[config.mk]
export PLATFORM = asap7
export DESIGN_NAME = demux_16bit_1i_4o_buf
export DESIGN_NICKNAME = d
export VERILOG_FILES = /design/src/rtl/demux_16bit_1i_4o_buf_pkg.sv /design/src/rtl/demux_16bit_1i_4o_buf_chan.sv /design/src/rtl/demux_16bit_1i_4o_buf.sv
export SDC_FILE = /design/constraint.sdc
export NUM_CORES = 1
export LEC_CHECK = 0
export BUFFER_PORTS_ARGS = -buffer_cell BUFx2_ASAP7_75t_R
export CAP_MARGIN = 20
export CORE_AREA = 3 3 13.6 13.8
export CORNER = BC
export CTS_BUF_LIST = BUFx4_ASAP7_75t_R BUFx8_ASAP7_75t_R
export DETAILED_ROUTE_END_ITERATION = 16
export DIE_AREA = 0 0 16.6 16.8
export HOLD_SLACK_MARGIN = 10.0
export PLACE_DENSITY = 0.95
export REMOVE_ABC_BUFFERS = 1
export SYNTH_ARGS = -nofsm -noshare
export SYNTH_HDL_FRONTEND = slang
export SYNTH_SLANG_ARGS = --single-unit
[constraint.sdc]
# times in ps, capacitances in fF
create_clock -name clk -period 330 [get_ports clk]
set_input_delay 16.5 -clock clk [delete_from_list [all_inputs] [get_ports clk]]
set_output_delay 16.5 -clock clk [all_outputs]
set_load 1 [all_outputs]
[src/rtl/demux_16bit_1i_4o_buf_pkg.sv]
// Shared constants and types for the 16-bit 1-in/4-out buffered demux.
// Channel indices, default widths and the select decoder live here.
package demux_16bit_1i_4o_buf_pkg;

   localparam int DEF_DATA_W  = 16;
   localparam int DEF_COUNT_W = 8;
   localparam int N_CH        = 4;

   localparam logic [1:0] CH_A = 2'd0;
   localparam logic [1:0] CH_B = 2'd1;
   localparam logic [1:0] CH_C = 2'd2;
   localparam logic [1:0] CH_D = 2'd3;

   typedef enum logic {
      EMPTY = 1'b0,
      FULL  = 1'b1
   } buf_state_e;

   function automatic logic [N_CH-1:0] sel_onehot(input logic [1:0] sel);
      logic [N_CH-1:0] vec;
      vec      = '0;
      vec[sel] = 1'b1;
      return vec;
   endfunction

endpackage

[src/rtl/demux_16bit_1i_4o_buf_chan.sv]
// One output channel: a single-entry holding register with valid/ready
// handshake and a free-running count of words taken by the consumer.
module demux_chan_buf
   import demux_16bit_1i_4o_buf_pkg::*;
#(
   parameter int DATA_W  = DEF_DATA_W,
   parameter int COUNT_W = DEF_COUNT_W
) (
   input  logic               clk,
   input  logic               rst_n,
   input  logic               load,
   input  logic [DATA_W-1:0]  din,
   output logic               valid,
   input  logic               ready,
   output logic [DATA_W-1:0]  r,
   output logic [COUNT_W-1:0] cnt
);

   buf_state_e         state_q;
   logic [DATA_W-1:0]  r_q;
   logic [COUNT_W-1:0] cnt_q;
   logic [COUNT_W-1:0] cnt_d;
   logic               deliver;

   assign deliver = (state_q == FULL) & ready;
   assign cnt_d   = cnt_q + COUNT_W'(1);

   // A load wins over a drain, so a same-cycle drain+load stays FULL.
   always_ff @(posedge clk or negedge rst_n) begin
      if (!rst_n) begin
         state_q <= EMPTY;
         r_q     <= '0;
         cnt_q   <= '0;
      end else begin
         if (load) begin
            state_q <= FULL;
            r_q     <= din;
         end else if (deliver) begin
            state_q <= EMPTY;
         end
         if (deliver) begin
            cnt_q <= cnt_d;
         end
      end
   end

   assign valid = (state_q == FULL);
   assign r     = r_q;
   assign cnt   = cnt_q;

endmodule

[src/rtl/demux_16bit_1i_4o_buf.sv]
// Buffered 1-to-4 word demux: steers a valid/ready input word into one of
// four single-entry output channels selected by s.
module demux_16bit_1i_4o_buf
   import demux_16bit_1i_4o_buf_pkg::*;
#(
   parameter int DATA_W  = DEF_DATA_W,
   parameter int COUNT_W = DEF_COUNT_W
) (
   input  logic               clk,
   input  logic               rst_n,
   input  logic               in_valid,
   output logic               in_ready,
   input  logic [1:0]         s,
   input  logic [DATA_W-1:0]  din,
   output logic [N_CH-1:0]    out_valid,
   input  logic [N_CH-1:0]    out_ready,
   output logic [DATA_W-1:0]  ra,
   output logic [DATA_W-1:0]  rb,
   output logic [DATA_W-1:0]  rc,
   output logic [DATA_W-1:0]  rd,
   output logic [COUNT_W-1:0] cnt_a,
   output logic [COUNT_W-1:0] cnt_b,
   output logic [COUNT_W-1:0] cnt_c,
   output logic [COUNT_W-1:0] cnt_d
);

   logic [N_CH-1:0]    valid_vec;
   logic [N_CH-1:0]    load_vec;
   logic               accept;
   logic [DATA_W-1:0]  r_arr   [N_CH];
   logic [COUNT_W-1:0] cnt_arr [N_CH];

   // Only the selected channel gates acceptance; held low during reset.
   assign in_ready = rst_n & (~valid_vec[s] | out_ready[s]);
   assign accept   = in_valid & in_ready;
   assign load_vec = accept ? sel_onehot(s) : '0;

   generate
      for (genvar gi = 0; gi < N_CH; gi++) begin : g_chan
         demux_chan_buf #(
            .DATA_W  (DATA_W),
            .COUNT_W (COUNT_W)
         ) u_chan (
            .clk   (clk),
            .rst_n (rst_n),
            .load  (load_vec[gi]),
            .din   (din),
            .valid (valid_vec[gi]),
            .ready (out_ready[gi]),
            .r     (r_arr[gi]),
            .cnt   (cnt_arr[gi])
         );
      end
   endgenerate

   assign out_valid = valid_vec;
   assign ra        = r_arr[CH_A];
   assign rb        = r_arr[CH_B];
   assign rc        = r_arr[CH_C];
   assign rd        = r_arr[CH_D];
   assign cnt_a     = cnt_arr[CH_A];
   assign cnt_b     = cnt_arr[CH_B];
   assign cnt_c     = cnt_arr[CH_C];
   assign cnt_d     = cnt_arr[CH_D];

endmodule
=== Yosys cells after proc, flatten, opt, wreduce, memory -nomap -nowiden ===
Cells that the tools add are included.

* Register bits after elaboration: 100
* Latch bits: 0
* RAM bits: 0
* Memory bits (read-only): 0
* Input port bits: 25
* Output and inout bits: 101
* Logic and storage cells: 46
* Memories kept: 0

* Add/sub/neg operators: 4
* Multiply operators: 0
* Div/mod/pow operators: 0
* $lt $le $gt $ge: 2
* Equality and inequality tests: 0
* Shifts and indexed selects: 0
* Mux-type cells: 15
* Bitwise gates (word level): 8
* Reduce and logical (&&, ||, !) cells: 5

{| class="wikitable"
|+ Operator list
! operator !! count
|-
| adder 8 x 1 -> 8 bit, second input constant || 4
|-
| two-way mux 1 bit || 11
|-
| nonzero test 2 bit || 4
|-
| bitwise AND 1 bit || 6
|-
| binary-select mux 1 bit (select 2 bit) || 2
|-
| two-way mux 4 bit || 1
|-
| less-than comparator 2 x 3 -> 1 bit, second input constant || 1
|-
| demux 1 bit (select 2 bit) || 1
|-
| greater-or-equal comparator 2 x 1 -> 1 bit, second input constant || 1
|-
| logical AND 1 bit || 1
|-
| inverter 1 bit || 1
|-
| bitwise OR 1 bit || 1
|}

=== Longest topological paths before layout ===
Gate-level depths: netlist of run 1.

* Depth in word-level cells: 8
* Depth in mapped cells: 6
* Gate-level depth less buffers: 4

=== Hierarchy ===
From an unflattened synthesis of run 1, not the netlist that was laid out.

* Cells, all modules: 441
* Area, all modules: 64.954 µm²

{| class="wikitable"
|+ By module, submodules not included
! module !! times used !! cells each !! area an instance (µm²) !! seq. area each (µm²)
|-
| demux_chan_buf || 4 || 105 || 15.790 || 9.477
|-
| demux_16bit_1i_4o_buf || 1 || 21 || 1.793 || 0.000
|}

=== Worst setup path after synthesis of run 1 ===
Ideal clock, no wire load.

* Kind: reg-to-reg
* Start: register g_chan[2].u_chan.state_q
* End: register g_chan[2].u_chan.r_q[13]
* Library setup time: 14.7 ps
* Arrival: 145.5 ps
* Setup slack: 169.8 ps
* Stages on the path, launching flop included: 7
* Period minus slack after synthesis: 160.2 ps
* Cell sequence: DFFASRHQNx1 > OR3x1 > AND4x1 > BUFx3 > BUFx3 > NAND2x1 > OA21x2

* Cells in the longest elaborated chain, start to end: 7

{| class="wikitable"
|+ Ends and longest elaborated chain
! what !! RTL line !! text
|-
| start, declared || demux_16bit_1i_4o_buf_chan.sv:19 || <nowiki>buf_state_e state_q;</nowiki>
|-
| start signal, assigned || demux_16bit_1i_4o_buf_chan.sv:31 || <nowiki>state_q <= EMPTY;</nowiki>
|-
| start signal, assigned || demux_16bit_1i_4o_buf_chan.sv:36 || <nowiki>state_q <= FULL;</nowiki>
|-
| start signal, assigned || demux_16bit_1i_4o_buf_chan.sv:39 || <nowiki>state_q <= EMPTY;</nowiki>
|-
| binary-select mux 1 bit (select 2 bit) || demux_16bit_1i_4o_buf.sv:34 || <nowiki>assign in_ready = rst_n & (~valid_vec[s] | out_ready[s]);</nowiki>
|-
| two-way mux 1 bit (not written as such) || demux_16bit_1i_4o_buf.sv:34 ||
|-
| inverter 1 bit || demux_16bit_1i_4o_buf.sv:34 ||
|-
| bitwise OR 1 bit || demux_16bit_1i_4o_buf.sv:34 ||
|-
| bitwise AND 1 bit || demux_16bit_1i_4o_buf.sv:34 ||
|-
| bitwise AND 1 bit || demux_16bit_1i_4o_buf.sv:35 || <nowiki>assign accept = in_valid & in_ready;</nowiki>
|-
| two-way mux 4 bit || demux_16bit_1i_4o_buf.sv:36 || <nowiki>assign load_vec = accept ? sel_onehot(s) : '0;</nowiki>
|-
| end signal, assigned || demux_16bit_1i_4o_buf_chan.sv:37 || <nowiki>r_q <= din;</nowiki>
|-
| end, declared || demux_16bit_1i_4o_buf_chan.sv:20 || <nowiki>logic [DATA_W-1:0] r_q;</nowiki>
|}

Every way passes these cells. The select of a mux whose other input is x is not followed.
A chain may end at the register's enable or synchronous reset.

=== Worst setup path in the final report of run 1 ===
* Start: register g_chan[3].u_chan.state_q
* End: register g_chan[3].u_chan.r_q[9]

* Cells in the longest elaborated chain, start to end: 7

{| class="wikitable"
|+ Ends and longest elaborated chain
! what !! RTL line
|-
| start, declared || demux_16bit_1i_4o_buf_chan.sv:19
|-
| start signal, assigned || demux_16bit_1i_4o_buf_chan.sv:31
|-
| start signal, assigned || demux_16bit_1i_4o_buf_chan.sv:36
|-
| start signal, assigned || demux_16bit_1i_4o_buf_chan.sv:39
|-
| binary-select mux 1 bit (select 2 bit) || demux_16bit_1i_4o_buf.sv:34
|-
| two-way mux 1 bit (not written as such) || demux_16bit_1i_4o_buf.sv:34
|-
| inverter 1 bit || demux_16bit_1i_4o_buf.sv:34
|-
| bitwise OR 1 bit || demux_16bit_1i_4o_buf.sv:34
|-
| bitwise AND 1 bit || demux_16bit_1i_4o_buf.sv:34
|-
| bitwise AND 1 bit || demux_16bit_1i_4o_buf.sv:35
|-
| two-way mux 4 bit || demux_16bit_1i_4o_buf.sv:36
|-
| end signal, assigned || demux_16bit_1i_4o_buf_chan.sv:37
|-
| end, declared || demux_16bit_1i_4o_buf_chan.sv:20
|}

Every way passes these cells. The select of a mux whose other input is x is not followed.

==> flow_metrics.env, run 1 <==
export IMPL_cts_root_buf="BUFx4_ASAP7_75t_R"
export IMPL_grt_start_max_net_pins=102
export IMPL_layout_worst_path_cycle_share_pct=68.5
export IMPL_h_tree_depth=3
export IMPL_cts_hold_buffers=73
export IMPL_power_combinational_fraction_pct=35.9
export IMPL_die_area_um2=279
export IMPL_routed_wirelength_um=1690
export IMPL_final_layout_size_suffix_gt1_share_pct=35.4
export IMPL_drtAntennaViolNets=0
export IMPL_first_global_vias=4771
export IMPL_pwr_share_clk_pct=17.5
export IMPL_worst_ep_required_time_ps=366
export IMPL_cell_internal_pwr_uw=916
export IMPL_power_density_nw_per_um2=15800
export IMPL_synth_seq_area_share_pct=58.4
export IMPL_clkTransAtPathRegs_ps=21
export IMPL_core_region_area_um2=111
export IMPL_largest_family_of_logic_cells_by_synthesized_area="simple AND/OR/NAND/NOR gates"
export IMPL_max_cap_violations=0
export IMPL_globalRoutem3Util_pct=14.2
export IMPL_vdd_ir_drop_max_v=0.00749
export IMPL_cts_resized=0
export IMPL_critical_path_class="register to register"
export IMPL_globalRoute_busiestLayer="M3"
export IMPL_rsz0062_at_grt="false"
export IMPL_ios=126
export IMPL_simple_gate_area_share_of_the_yosys_netlist_pct=14.8
export IMPL_maxSlewHeadroom_pct=53.2
export IMPL_m4_demand_to_capacity_share_in_global_routing_pct=4.55
export IMPL_synth_cell_area_um2=64.9
export IMPL_routed_via_density=6.04
export IMPL_slew_violations=0
export IMPL_detail_route_wl_per_cell_um=2.07
export IMPL_syn_mean_instance_area_um2=0.148
export IMPL_clock_sinks=100
export IMPL_global_route_usage_m2_pct=14.1
export IMPL_net_switching_power_uw=455
export IMPL_netSwitchingFraction_pct=33.2
export IMPL_grt_overflow=0
export IMPL_number_of_nets_in_the_final_layout=758
export IMPL_synth_adder_area_share_pct=0
export IMPL_timing_setup_tns_ps=0
export IMPL_layout_min_cycle_time_ps=226
export IMPL_worstSetupStartpointType="register"
export IMPL_tightest_slew_ps=150
export IMPL_grt_use_total_pct=7.17
export IMPL_tritoncts="built"
export IMPL_place_area_um2=79.6
export IMPL_timing_hold_worst_class="primary input to register"
export IMPL_dp_final_hpwl_um=1240
export IMPL_floorplan_die_width_um=16.6
export IMPL_final_hold_violation_count=0
export IMPL_synthFlopType="DFFASRHQNx1_ASAP7_75t_R"
export IMPL_synth_compound_gate_area_share_pct=11.0
export IMPL_diodes=0
export IMPL_netlist_area_leader_share_pct=58.4
export IMPL_cts_buffers_inserted=9
export IMPL_tritonroute_pass_1_iters=4
export IMPL_post_cts_setup_buffers=0
export IMPL_yosys_area_top_type="DFFASRHQNx1_ASAP7_75t_R"
export IMPL_worst_endpoint_arrival_ps=262
export IMPL_synth_top_cells_by_area="DFFASRHQNx1_ASAP7_75t_R (58%), AO21x1_ASAP7_75t_R (9.6%), NOR2x1_ASAP7_75t_R (8.5%)"
export IMPL_path_max_fanout=19
export IMPL_wire_length_of_the_first_global_routing_pass_um=2570
export IMPL_cts_path_max_buffers=2
export IMPL_num_rows=39
export IMPL_synth_ff_latch_count=100
export IMPL_area_delta_synth_final_pct=33.2
export IMPL_clock_latency_of_the_later_clocked_register_in_the_worst_skew_pair_ps=48
export IMPL_dr_first_iter_drc_count=111
export IMPL_globalplace_congestion=0.550
export IMPL_setup_viol_count_final=0
export IMPL_timing_critical_path_to_type="register"
export IMPL_synth_distinct_cells=19
export IMPL_netlist_instances=438
export IMPL_synth_xor_area_share_pct=6.04
export IMPL_max_clock_freq_mhz=4430
export IMPL_worstRegToRegCells=5
export IMPL_stdcell_area_um2=86.5
export IMPL_ys_async_sr_fraction_pct=100
export IMPL_p_seq_share_pct=46.6
export IMPL_die_height_um=16.8
export IMPL_status="finished clean"
export IMPL_clock_skew_ps=3.16
export IMPL_num_vias=4921
export IMPL_cell_depth_of_the_worst_min_delay_path=5
export IMPL_yosys_warnings=1
export IMPL_p_leak_uw=0.0382
export IMPL_buffer_ports_inserted=125
export IMPL_starting_density_of_the_core_pct=58.6
export IMPL_remaining_drc_errors=0
==> worst paths after layout <==
kind | start | end | slack, ps
worst max-delay path | g_chan[3].u_chan.valid$_DFFE_PN0P_ | g_chan[3].u_chan.r[9]$_DFFE_PN0P_ | 104
worst max register to register | g_chan[3].u_chan.valid$_DFFE_PN0P_ | g_chan[3].u_chan.r[9]$_DFFE_PN0P_ | 104
max in group asynchronous | rst_n | g_chan[0].u_chan.r[4]$_DFFE_PN0P_ | 267
worst min register to register | g_chan[3].u_chan.cnt[7]$_DFFE_PN0P_ | g_chan[3].u_chan.cnt[7]$_DFFE_PN0P_ | 42
min in group asynchronous | rst_n | g_chan[2].u_chan.r[8]$_DFFE_PN0P_ | 15
worst min-delay path | out_ready[1] | g_chan[1].u_chan.valid$_DFFE_PN0P_ | 11
==> cells by family (layout without fill, tap and decap cells) <==
kind of cell / count (synthesis) / in the layout
buffers and inverters: 127 / 327
and+or+nand+nor: 107 / 107
DFF: 100 / 100
AOI/OAI and AO/OA: 79 / 79
xor gates and xnor gates: 24 / 24
other: 1 / 100
==> cells in the mapped netlist (all sizes together) (2+ instances only) <==
master and count:
OA211 2, OR4 3, AND2 9, OR2 9, OAI21 4, INV 107, BUF 20, OA21 2
AND4 4, AO21 71, XNOR2 24, OR3 12, OR5 6, NOR2 63, DFFASRHQN 100
==> final cells by class <==
class                      instances  area [um2]
sequential                       100        37.9
fill                             468        24.4
multi-input combinational        210        20.7
timing repair buffer             205        15.1
inverter                         107        4.68
tie                              100        4.37
tap                               78        2.27
clock buffer                      11        1.20
clock inverter                     4       0.306
==> through the flow <==
step,utilization [%],hold slack (ps),power [uW],setup WS [ps],instances
floorplan,-,-0.403,913,123,517
global placement,71.8,35.7,1100,129,726
detailed placement,71.8,35.6,1110,123,726
CTS,77.9,10.7,1370,110,814
global route,78.0,10.0,1420,99.8,815
finish,78.0,11.2,1370,104,815
==> registers in the layout, indices dropped and copies added (netlist names) <==
| register | cells |
|---|---|
| g_chan.u_chan.r | 64 |
| g_chan.u_chan.valid | 4 |
| g_chan.u_chan.cnt | 32 |
==> worst max-delay path, cell delays in order (launching register included) <==
cell and delay (ps):
DFFASRHQNx1_ASAP7_75t_R 51, OR2x2_ASAP7_75t_R 20, AND4x1_ASAP7_75t_R 61, BUFx3_ASAP7_75t_R 39, AO21x1_ASAP7_75t_R 20, BUFx2_ASAP7_75t_R 13
==> power by group through the flow <==
stage,clock [uW],sequential (uW),combinational [uW]
after floorplan,0,634,279
after global routing,254,645,521
final,239,639,493
after detailed placement,0,648,461
after global placement,0,644,453
after CTS,241,637,494
==> routing by layer <==
layer | vias to the layer above | wire, um
M7 | - | 0
M5 | 6 | 90
M2 | 2617 | 519
M1 | 1794 | -
M3 | 426 | 800
M6 | 0 | 0
M4 | 78 | 275
==> cells in the final DEF, fill, tap and decap left out, drive strengths merged <==
master     instances
AO21              71
XNOR2             24
TIEHI            100
OR3               12
AND2               9
INV              111
OA211              2
DFFASRHQN        100
OAI21              4
OR5                6
OR2                9
NAND2              1
BUF              216
AND4               4
OA21               2
OR4                3
NOR2              63
No activity file was read; power rests on OpenSTA's default activity.
==> run 2, diff against run 1 <==
CORE_AREA = 3 3 14.5 14.7   (was 3 3 13.6 13.8)
DIE_AREA = 0 0 17.5 17.7   (was 0 0 16.6 16.8)
PLACE_DENSITY = 0.88   (was 0.95)
clock period = 190 ps   (was 330 ps; I/O delays follow)
==> run 2 against run 1 <==
  * Die area rose by 11%
  * Largest power group unchanged
  * Worst setup slack got worse by 98 ps
  * Sequential share of layout area fell by 1.1 points
==> flow_metrics.env, run 2 (same netlist as run 1, synthesis figures left out) <==
export IMPL_status="finished clean"
export IMPL_cts_buffers_inserted=9
export IMPL_die_area_um2=310
export IMPL_num_rows=42
export IMPL_crit_path_cell_trace="OR3x1 -> OA211x2 -> OA21x2 -> BUFx3"
export IMPL_clock_latency_of_the_later_clocked_register_in_the_worst_skew_pair_ps=49
export IMPL_grt_start_max_net_pins=101
export IMPL_worst_setup_margin_ps=6.05
export IMPL_layout_min_cycle_time_ps=184
export IMPL_power_combinational_fraction_pct=35.5
export IMPL_cpPeakStageDelay_ps=45
export IMPL_p_leak_uw=0.0399
export IMPL_buffer_ports_inserted=125
export IMPL_slew_violations=0
export IMPL_largest_register_ff_count=64
export IMPL_detailroute_wirelength_m4_um=256
export IMPL_path_max_fanout=2
export IMPL_layout_worst_path_cycle_share_pct=96.8
export IMPL_seq_area_um2=37.9
export IMPL_first_global_vias=4642
export IMPL_nFillCells=615
export IMPL_number_of_nets_in_the_final_layout=783
export IMPL_cts_root_buf="BUFx4_ASAP7_75t_R"
export IMPL_starting_density_of_the_core_pct=50.0
export IMPL_p_seq_share_pct=45.6
export IMPL_timing_hold_worst_class="primary input to register"
export IMPL_worstRegToRegCells=5
export IMPL_wl_m2_um=500
export IMPL_layout_commonest_cell="BUFx2_ASAP7_75t_R"
export IMPL_place_worst_setup_slack_ps=25.0
export IMPL_layout_common_cells="BUFx2_ASAP7_75t_R (217), INVx1_ASAP7_75t_R (107), DFFASRHQNx1_ASAP7_75t_R (100), TIEHIx1_ASAP7_75t_R (100), AO21x1_ASAP7_75t_R (71)"
export IMPL_worstSetupStartpointType="register"
export IMPL_layoutNonFillerInstCount=846
export IMPL_setup_viol_count_final=0
export IMPL_routed_via_density=5.76
export IMPL_diodes=0
export IMPL_tritoncts="built"
export IMPL_clock_sinks=100
export IMPL_worst_path_stages=4
export IMPL_worst_ep_required_time_ps=181
export IMPL_netSwitchingFraction_pct=32.0
export IMPL_cell_depth_of_the_worst_min_delay_path=5
export IMPL_tritonroute_pass_1_iters=4
export IMPL_clkTransAtPathRegs_ps=19
export IMPL_num_vias=4872
export IMPL_wl_m3_um=844
export IMPL_drtAntennaViolNets=0
export IMPL_worst_endpoint_arrival_ps=174
export IMPL_dr_first_iter_drc_count=112
export IMPL_floorplan_die_width_um=17.5
export IMPL_final_layout_size_suffix_gt1_share_pct=37.5
export IMPL_cp_buffers_inverters=1
export IMPL_critical_path_class="register to output pin"
export IMPL_routed_wirelength_um=1680
export IMPL_final_hold_violation_count=0
export IMPL_rsz0062_at_grt="true"
export IMPL_area_delta_synth_final_pct=36.8
export IMPL_wire_length_of_the_first_global_routing_pass_um=2530
export IMPL_total_power_uw=2430
export IMPL_tightest_slew_ps=226
export IMPL_placed_cells=735
export IMPL_max_clock_freq_mhz=5440
export IMPL_detail_route_wl_per_cell_um=1.99
export IMPL_net_switching_power_uw=776
export IMPL_timing_critical_path_to_type="output pin"
export IMPL_cpMaxStageDelayCell="DFFASRHQNx1_ASAP7_75t_R"
export IMPL_timing_critical_path_max_delay_family="flip-flops"
export IMPL_timing_setup_tns_ps=0
export IMPL_clock_skew_ps=2.87
export IMPL_ios=126
export IMPL_power_density_nw_per_um2=27300
export IMPL_grt_overflow=0
export IMPL_cell_internal_pwr_uw=1650
export IMPL_dp_final_hpwl_um=1210
export IMPL_vdd_ir_drop_max_v=0.00942
export IMPL_grt_use_total_pct=6.44
export IMPL_multi_input_comb_area_um2=20.7
export IMPL_maxSlewHeadroom_pct=29.4
export IMPL_globalplace_congestion=0.547
export IMPL_cts_path_max_buffers=2
export IMPL_core_region_area_um2=130
export IMPL_die_height_um=17.7
export IMPL_pwr_share_clk_pct=18.9
export IMPL_max_cap_violations=0
export IMPL_h_tree_depth=3
export IMPL_remaining_drc_errors=0
## run 2: worst register-to-register path, delay by kind of cell (launching register included)
family	cells	stage delay (ps)
and+or+nand+nor	3	95
DFF	1	45
buffers and inverters	1	17
xor gates and xnor gates	1	10
## run 2: area by class of cell
cell class	instances	area share [%]
multi-input combinational	210	23.3
clock buffer	14	1.85
clock inverter	1	0.0821
timing repair buffer	230	19.2
tap	84	2.76
tie	100	4.92
inverter	107	5.27
sequential	100	42.7
## run 2: per-stage QoR
| step | area (um2) | hold slack (ps) | utilization (%) |
|---|---|---|---|
| final | 88.8 | 11.8 | 68.4 |
| after global routing | 88.8 | 10.1 | 68.4 |
| after CTS | 88.3 | 10.0 | 68.0 |
| after detailed placement | 80.0 | 28.6 | 61.7 |
| after global placement | 80.0 | 28.3 | 61.7 |
| after floorplan | 67.6 | -7.40 | - |
## run 2: what timing repair did
item / CTS / global route
gates resized for setup: 0 / 1
hold endpoints to repair: 178 / 12
setup buffers: 2 / 1
endpoints found under the setup margin: 1 / 1
hold buffers: 87 / 6
## run 2: power by group through the flow
| stage | combinational [uW] | sequential [uW] | clock, uW |
|---|---|---|---|
| 2_1_floorplan | 485 | 1100 | 0 |
| 3_3_place_gp | 790 | 1120 | 0 |
| 3_5_place_dp | 799 | 1120 | 0 |
| 4_1_cts | 866 | 1100 | 461 |
| 5_1_grt | 914 | 1120 | 486 |
| 6_report | 863 | 1110 | 458 |
## run 2: final timing paths
| path | startpoint | to | slack, ps |
|---|---|---|---|
| max | g_chan[0].u_chan.valid$_DFFE_PN0P_ | in_ready | 6 |
| max in group asynchronous | rst_n | g_chan[0].u_chan.r[8]$_DFFE_PN0P_ | 101 |
| min reg2reg | g_chan[3].u_chan.cnt[7]$_DFFE_PN0P_ | g_chan[3].u_chan.cnt[7]$_DFFE_PN0P_ | 42 |
| max reg2reg | g_chan[0].u_chan.valid$_DFFE_PN0P_ | g_chan[0].u_chan.cnt[7]$_DFFE_PN0P_ | 10 |
| min in group asynchronous | rst_n | g_chan[2].u_chan.cnt[4]$_DFFE_PN0P_ | 21 |
| min | din[0] | g_chan[2].u_chan.r[0]$_DFFE_PN0P_ | 12 |
## run 2: layer usage
layer / up-vias / share of wire [%] / track usage (%)
M7: - / 0 / 0
M6: 0 / 0 / 0
M4: 83 / 15 / 4.12
M5: 2 / 4.6 / 2.30
M2: 2591 / 30 / 11.6
M3: 350 / 50 / 13.5
M1: 1846 / - / -
==> run 3, diff against run 2 <==
CORE_AREA = 1 1 12.5 12.7   (was 3 3 14.5 14.7)
DIE_AREA = 0 0 13.5 13.7   (was 0 0 17.5 17.7)
==> run 3 against run 2 <==
  * The run now ends with setup timing unresolved
  * Non-clock buffer count is 2 lower
  * First-iteration DRC count up 21%
  * Clock skew is 0.63 ps higher
  * Flip-flop and latch count stayed put
  * Fmax down 3.4%
  * Cell count is 0.12% higher
  * Utilization fell by 1.5 points
  * Critical path type unchanged
  * Largest cell class unchanged
==> flow_metrics.env, run 3 (same netlist as run 1, synthesis figures left out) <==
export IMPL_status="finished with violations"
export IMPL_failed_checks="setup timing"
export IMPL_ios=126
export IMPL_number_of_nets_in_the_final_layout=781
export IMPL_h_tree_depth=3
export IMPL_layout_commonest_cell="BUFx2_ASAP7_75t_R"
export IMPL_dp_final_hpwl_um=975
export IMPL_diodes=0
export IMPL_buffer_ports_inserted=125
export IMPL_grt_start_max_net_pins=101
export IMPL_setup_viol_count_final=1
export IMPL_stdcell_area_um2=88.9
export IMPL_tritonroute_pass_1_iters=4
export IMPL_worst_ep_required_time_ps=181
export IMPL_placed_cells=736
export IMPL_maxSlewHeadroom_pct=18.8
export IMPL_fin_util_pct=66.9
export IMPL_remaining_drc_errors=0
export IMPL_die_height_um=13.7
export IMPL_max_clock_freq_mhz=5250
export IMPL_num_vias=4961
export IMPL_place_area_um2=80.1
export IMPL_wire_length_of_the_first_global_routing_pass_um=2330
export IMPL_nFillCells=593
export IMPL_clock_skew_ps=3.50
export IMPL_first_global_vias=4805
export IMPL_grt_overflow=0
export IMPL_vdd_ir_drop_max_v=0.00995
export IMPL_core_region_area_um2=133
export IMPL_starting_density_of_the_core_pct=48.9
export IMPL_num_rows=43
export IMPL_layout_worst_path_cycle_share_pct=100
export IMPL_timing_critical_path_to_type="output pin"
export IMPL_power_density_nw_per_um2=27400
export IMPL_timing_setup_tns_ps=-0.331
export IMPL_cts_root_buf="BUFx4_ASAP7_75t_R"
export IMPL_detail_route_wl_per_cell_um=1.72
export IMPL_layout_min_cycle_time_ps=190
export IMPL_final_layout_size_suffix_gt1_share_pct=37.5
export IMPL_floorplan_die_width_um=13.5
export IMPL_drtAntennaViolNets=0
export IMPL_slew_violations=0
export IMPL_rsz0062_at_grt="true"
export IMPL_worst_endpoint_arrival_ps=181
export IMPL_final_hold_violation_count=0
export IMPL_routed_wirelength_um=1460
export IMPL_tritoncts="built"
export IMPL_tightest_slew_ps=260
export IMPL_cts_buffers_inserted=9
export IMPL_timing_hold_worst_class="primary input to asynchronous set/reset pin"
export IMPL_layout_common_cells="BUFx2_ASAP7_75t_R (215), INVx1_ASAP7_75t_R (107), DFFASRHQNx1_ASAP7_75t_R (100), TIEHIx1_ASAP7_75t_R (100), AO21x1_ASAP7_75t_R (71)"
export IMPL_largest_register_ff_count=64
export IMPL_cts_path_max_buffers=2
export IMPL_critical_path_class="register to output pin"
export IMPL_worstSetupStartpointType="register"
export IMPL_clock_latency_of_the_later_clocked_register_in_the_worst_skew_pair_ps=49
export IMPL_p_leak_uw=0.0401
export IMPL_clkTransAtPathRegs_ps=24
export IMPL_max_cap_violations=0
export IMPL_routed_via_density=5.86
export IMPL_layoutNonFillerInstCount=847
export IMPL_area_delta_synth_final_pct=36.9
export IMPL_place_worst_setup_slack_ps=23.8
export IMPL_dr_first_iter_drc_count=135
export IMPL_clock_sinks=100
export IMPL_grt_use_total_pct=9.71
export IMPL_globalplace_congestion=0.555
export IMPL_worst_setup_margin_ps=-0.331
export IMPL_path_max_fanout=2
export IMPL_die_area_um2=185
run 3: critical path, cell delays in order (launching register included):
cell	delay, ps
DFFASRHQNx1_ASAP7_75t_R	46
OR3x1_ASAP7_75t_R	26
OA211x2_ASAP7_75t_R	28
OA21x2_ASAP7_75t_R	18
BUFx3_ASAP7_75t_R	13
run 3: final cells by class:
cell class	count	area [um2]	share of cell area, %
clock buffers	13	1.62	1.82
clock inverters	3	0.219	0.246
inverters	107	4.68	5.26
multi-input cells	210	20.7	23.3
flip-flops and latches	100	37.9	42.6
well taps	86	2.51	2.82
tie cells	100	4.37	4.92
repair buffers	228	16.9	19.0
run 3: stage by stage:
stage          power, uW  hold WS, ps
6_report            2430         1.71
5_1_grt             2510         9.41
4_1_cts             2420         10.3
3_5_place_dp        1900         28.7
3_3_place_gp        1880         28.6
2_1_floorplan       1590        -7.40
run 3: repair_timing:
| action | 4_1_cts | 5_1_grt |
|---|---|---|
| pin swaps | 0 | 3 |
| gates cloned | 0 | 0 |
| hold buffers | 87 | 4 |
| setup endpoints to repair | 1 | 2 |
| gates resized for setup | 0 | 1 |
| hold endpoints to repair | 178 | 5 |
| setup buffers | 2 | 2 |
run 3: power by group:
| part | total (uW) | switching, uW | internal, uW |
|---|---|---|---|
| combinational | 850 | 359 | 490 |
| sequential | 1110 | 160 | 949 |
| clock | 476 | 261 | 216 |
run 3: metal layers:
layer | wire length, um | up-vias | part of all wire, % | GRT usage, %
M2 | 478 | 2624 | 33 | 20.5
M7 | 0 | - | 0 | 0
M3 | 745 | 417 | 51 | 20.0
M1 | - | 1843 | - | -
M4 | 175 | 77 | 12 | 3.72
M6 | 0 | 0 | 0 | 0
M5 | 60 | 0 | 4.1 | 3.48
run 3: worst paths after layout:
kind / startpoint / to / slack, ps / depth (start not counted)
max: g_chan[0].u_chan.valid$_DFFE_PN0P_ / in_ready / -0.3 / 4
min: rst_n / g_chan[3].u_chan.r[12]$_DFFE_PN0P_ / 2 / 4
max reg2reg: g_chan[0].u_chan.valid$_DFFE_PN0P_ / g_chan[0].u_chan.cnt[7]$_DFFE_PN0P_ / 6 / 5
min reg2reg: g_chan[3].u_chan.cnt[7]$_DFFE_PN0P_ / g_chan[3].u_chan.cnt[7]$_DFFE_PN0P_ / 42 / 2
max in group asynchronous: rst_n / g_chan[3].u_chan.r[15]$_DFFE_PN0P_ / 100 / 4
min in group clk: din[1] / g_chan[0].u_chan.r[1]$_DFFE_PN0P_ / 10 / 5
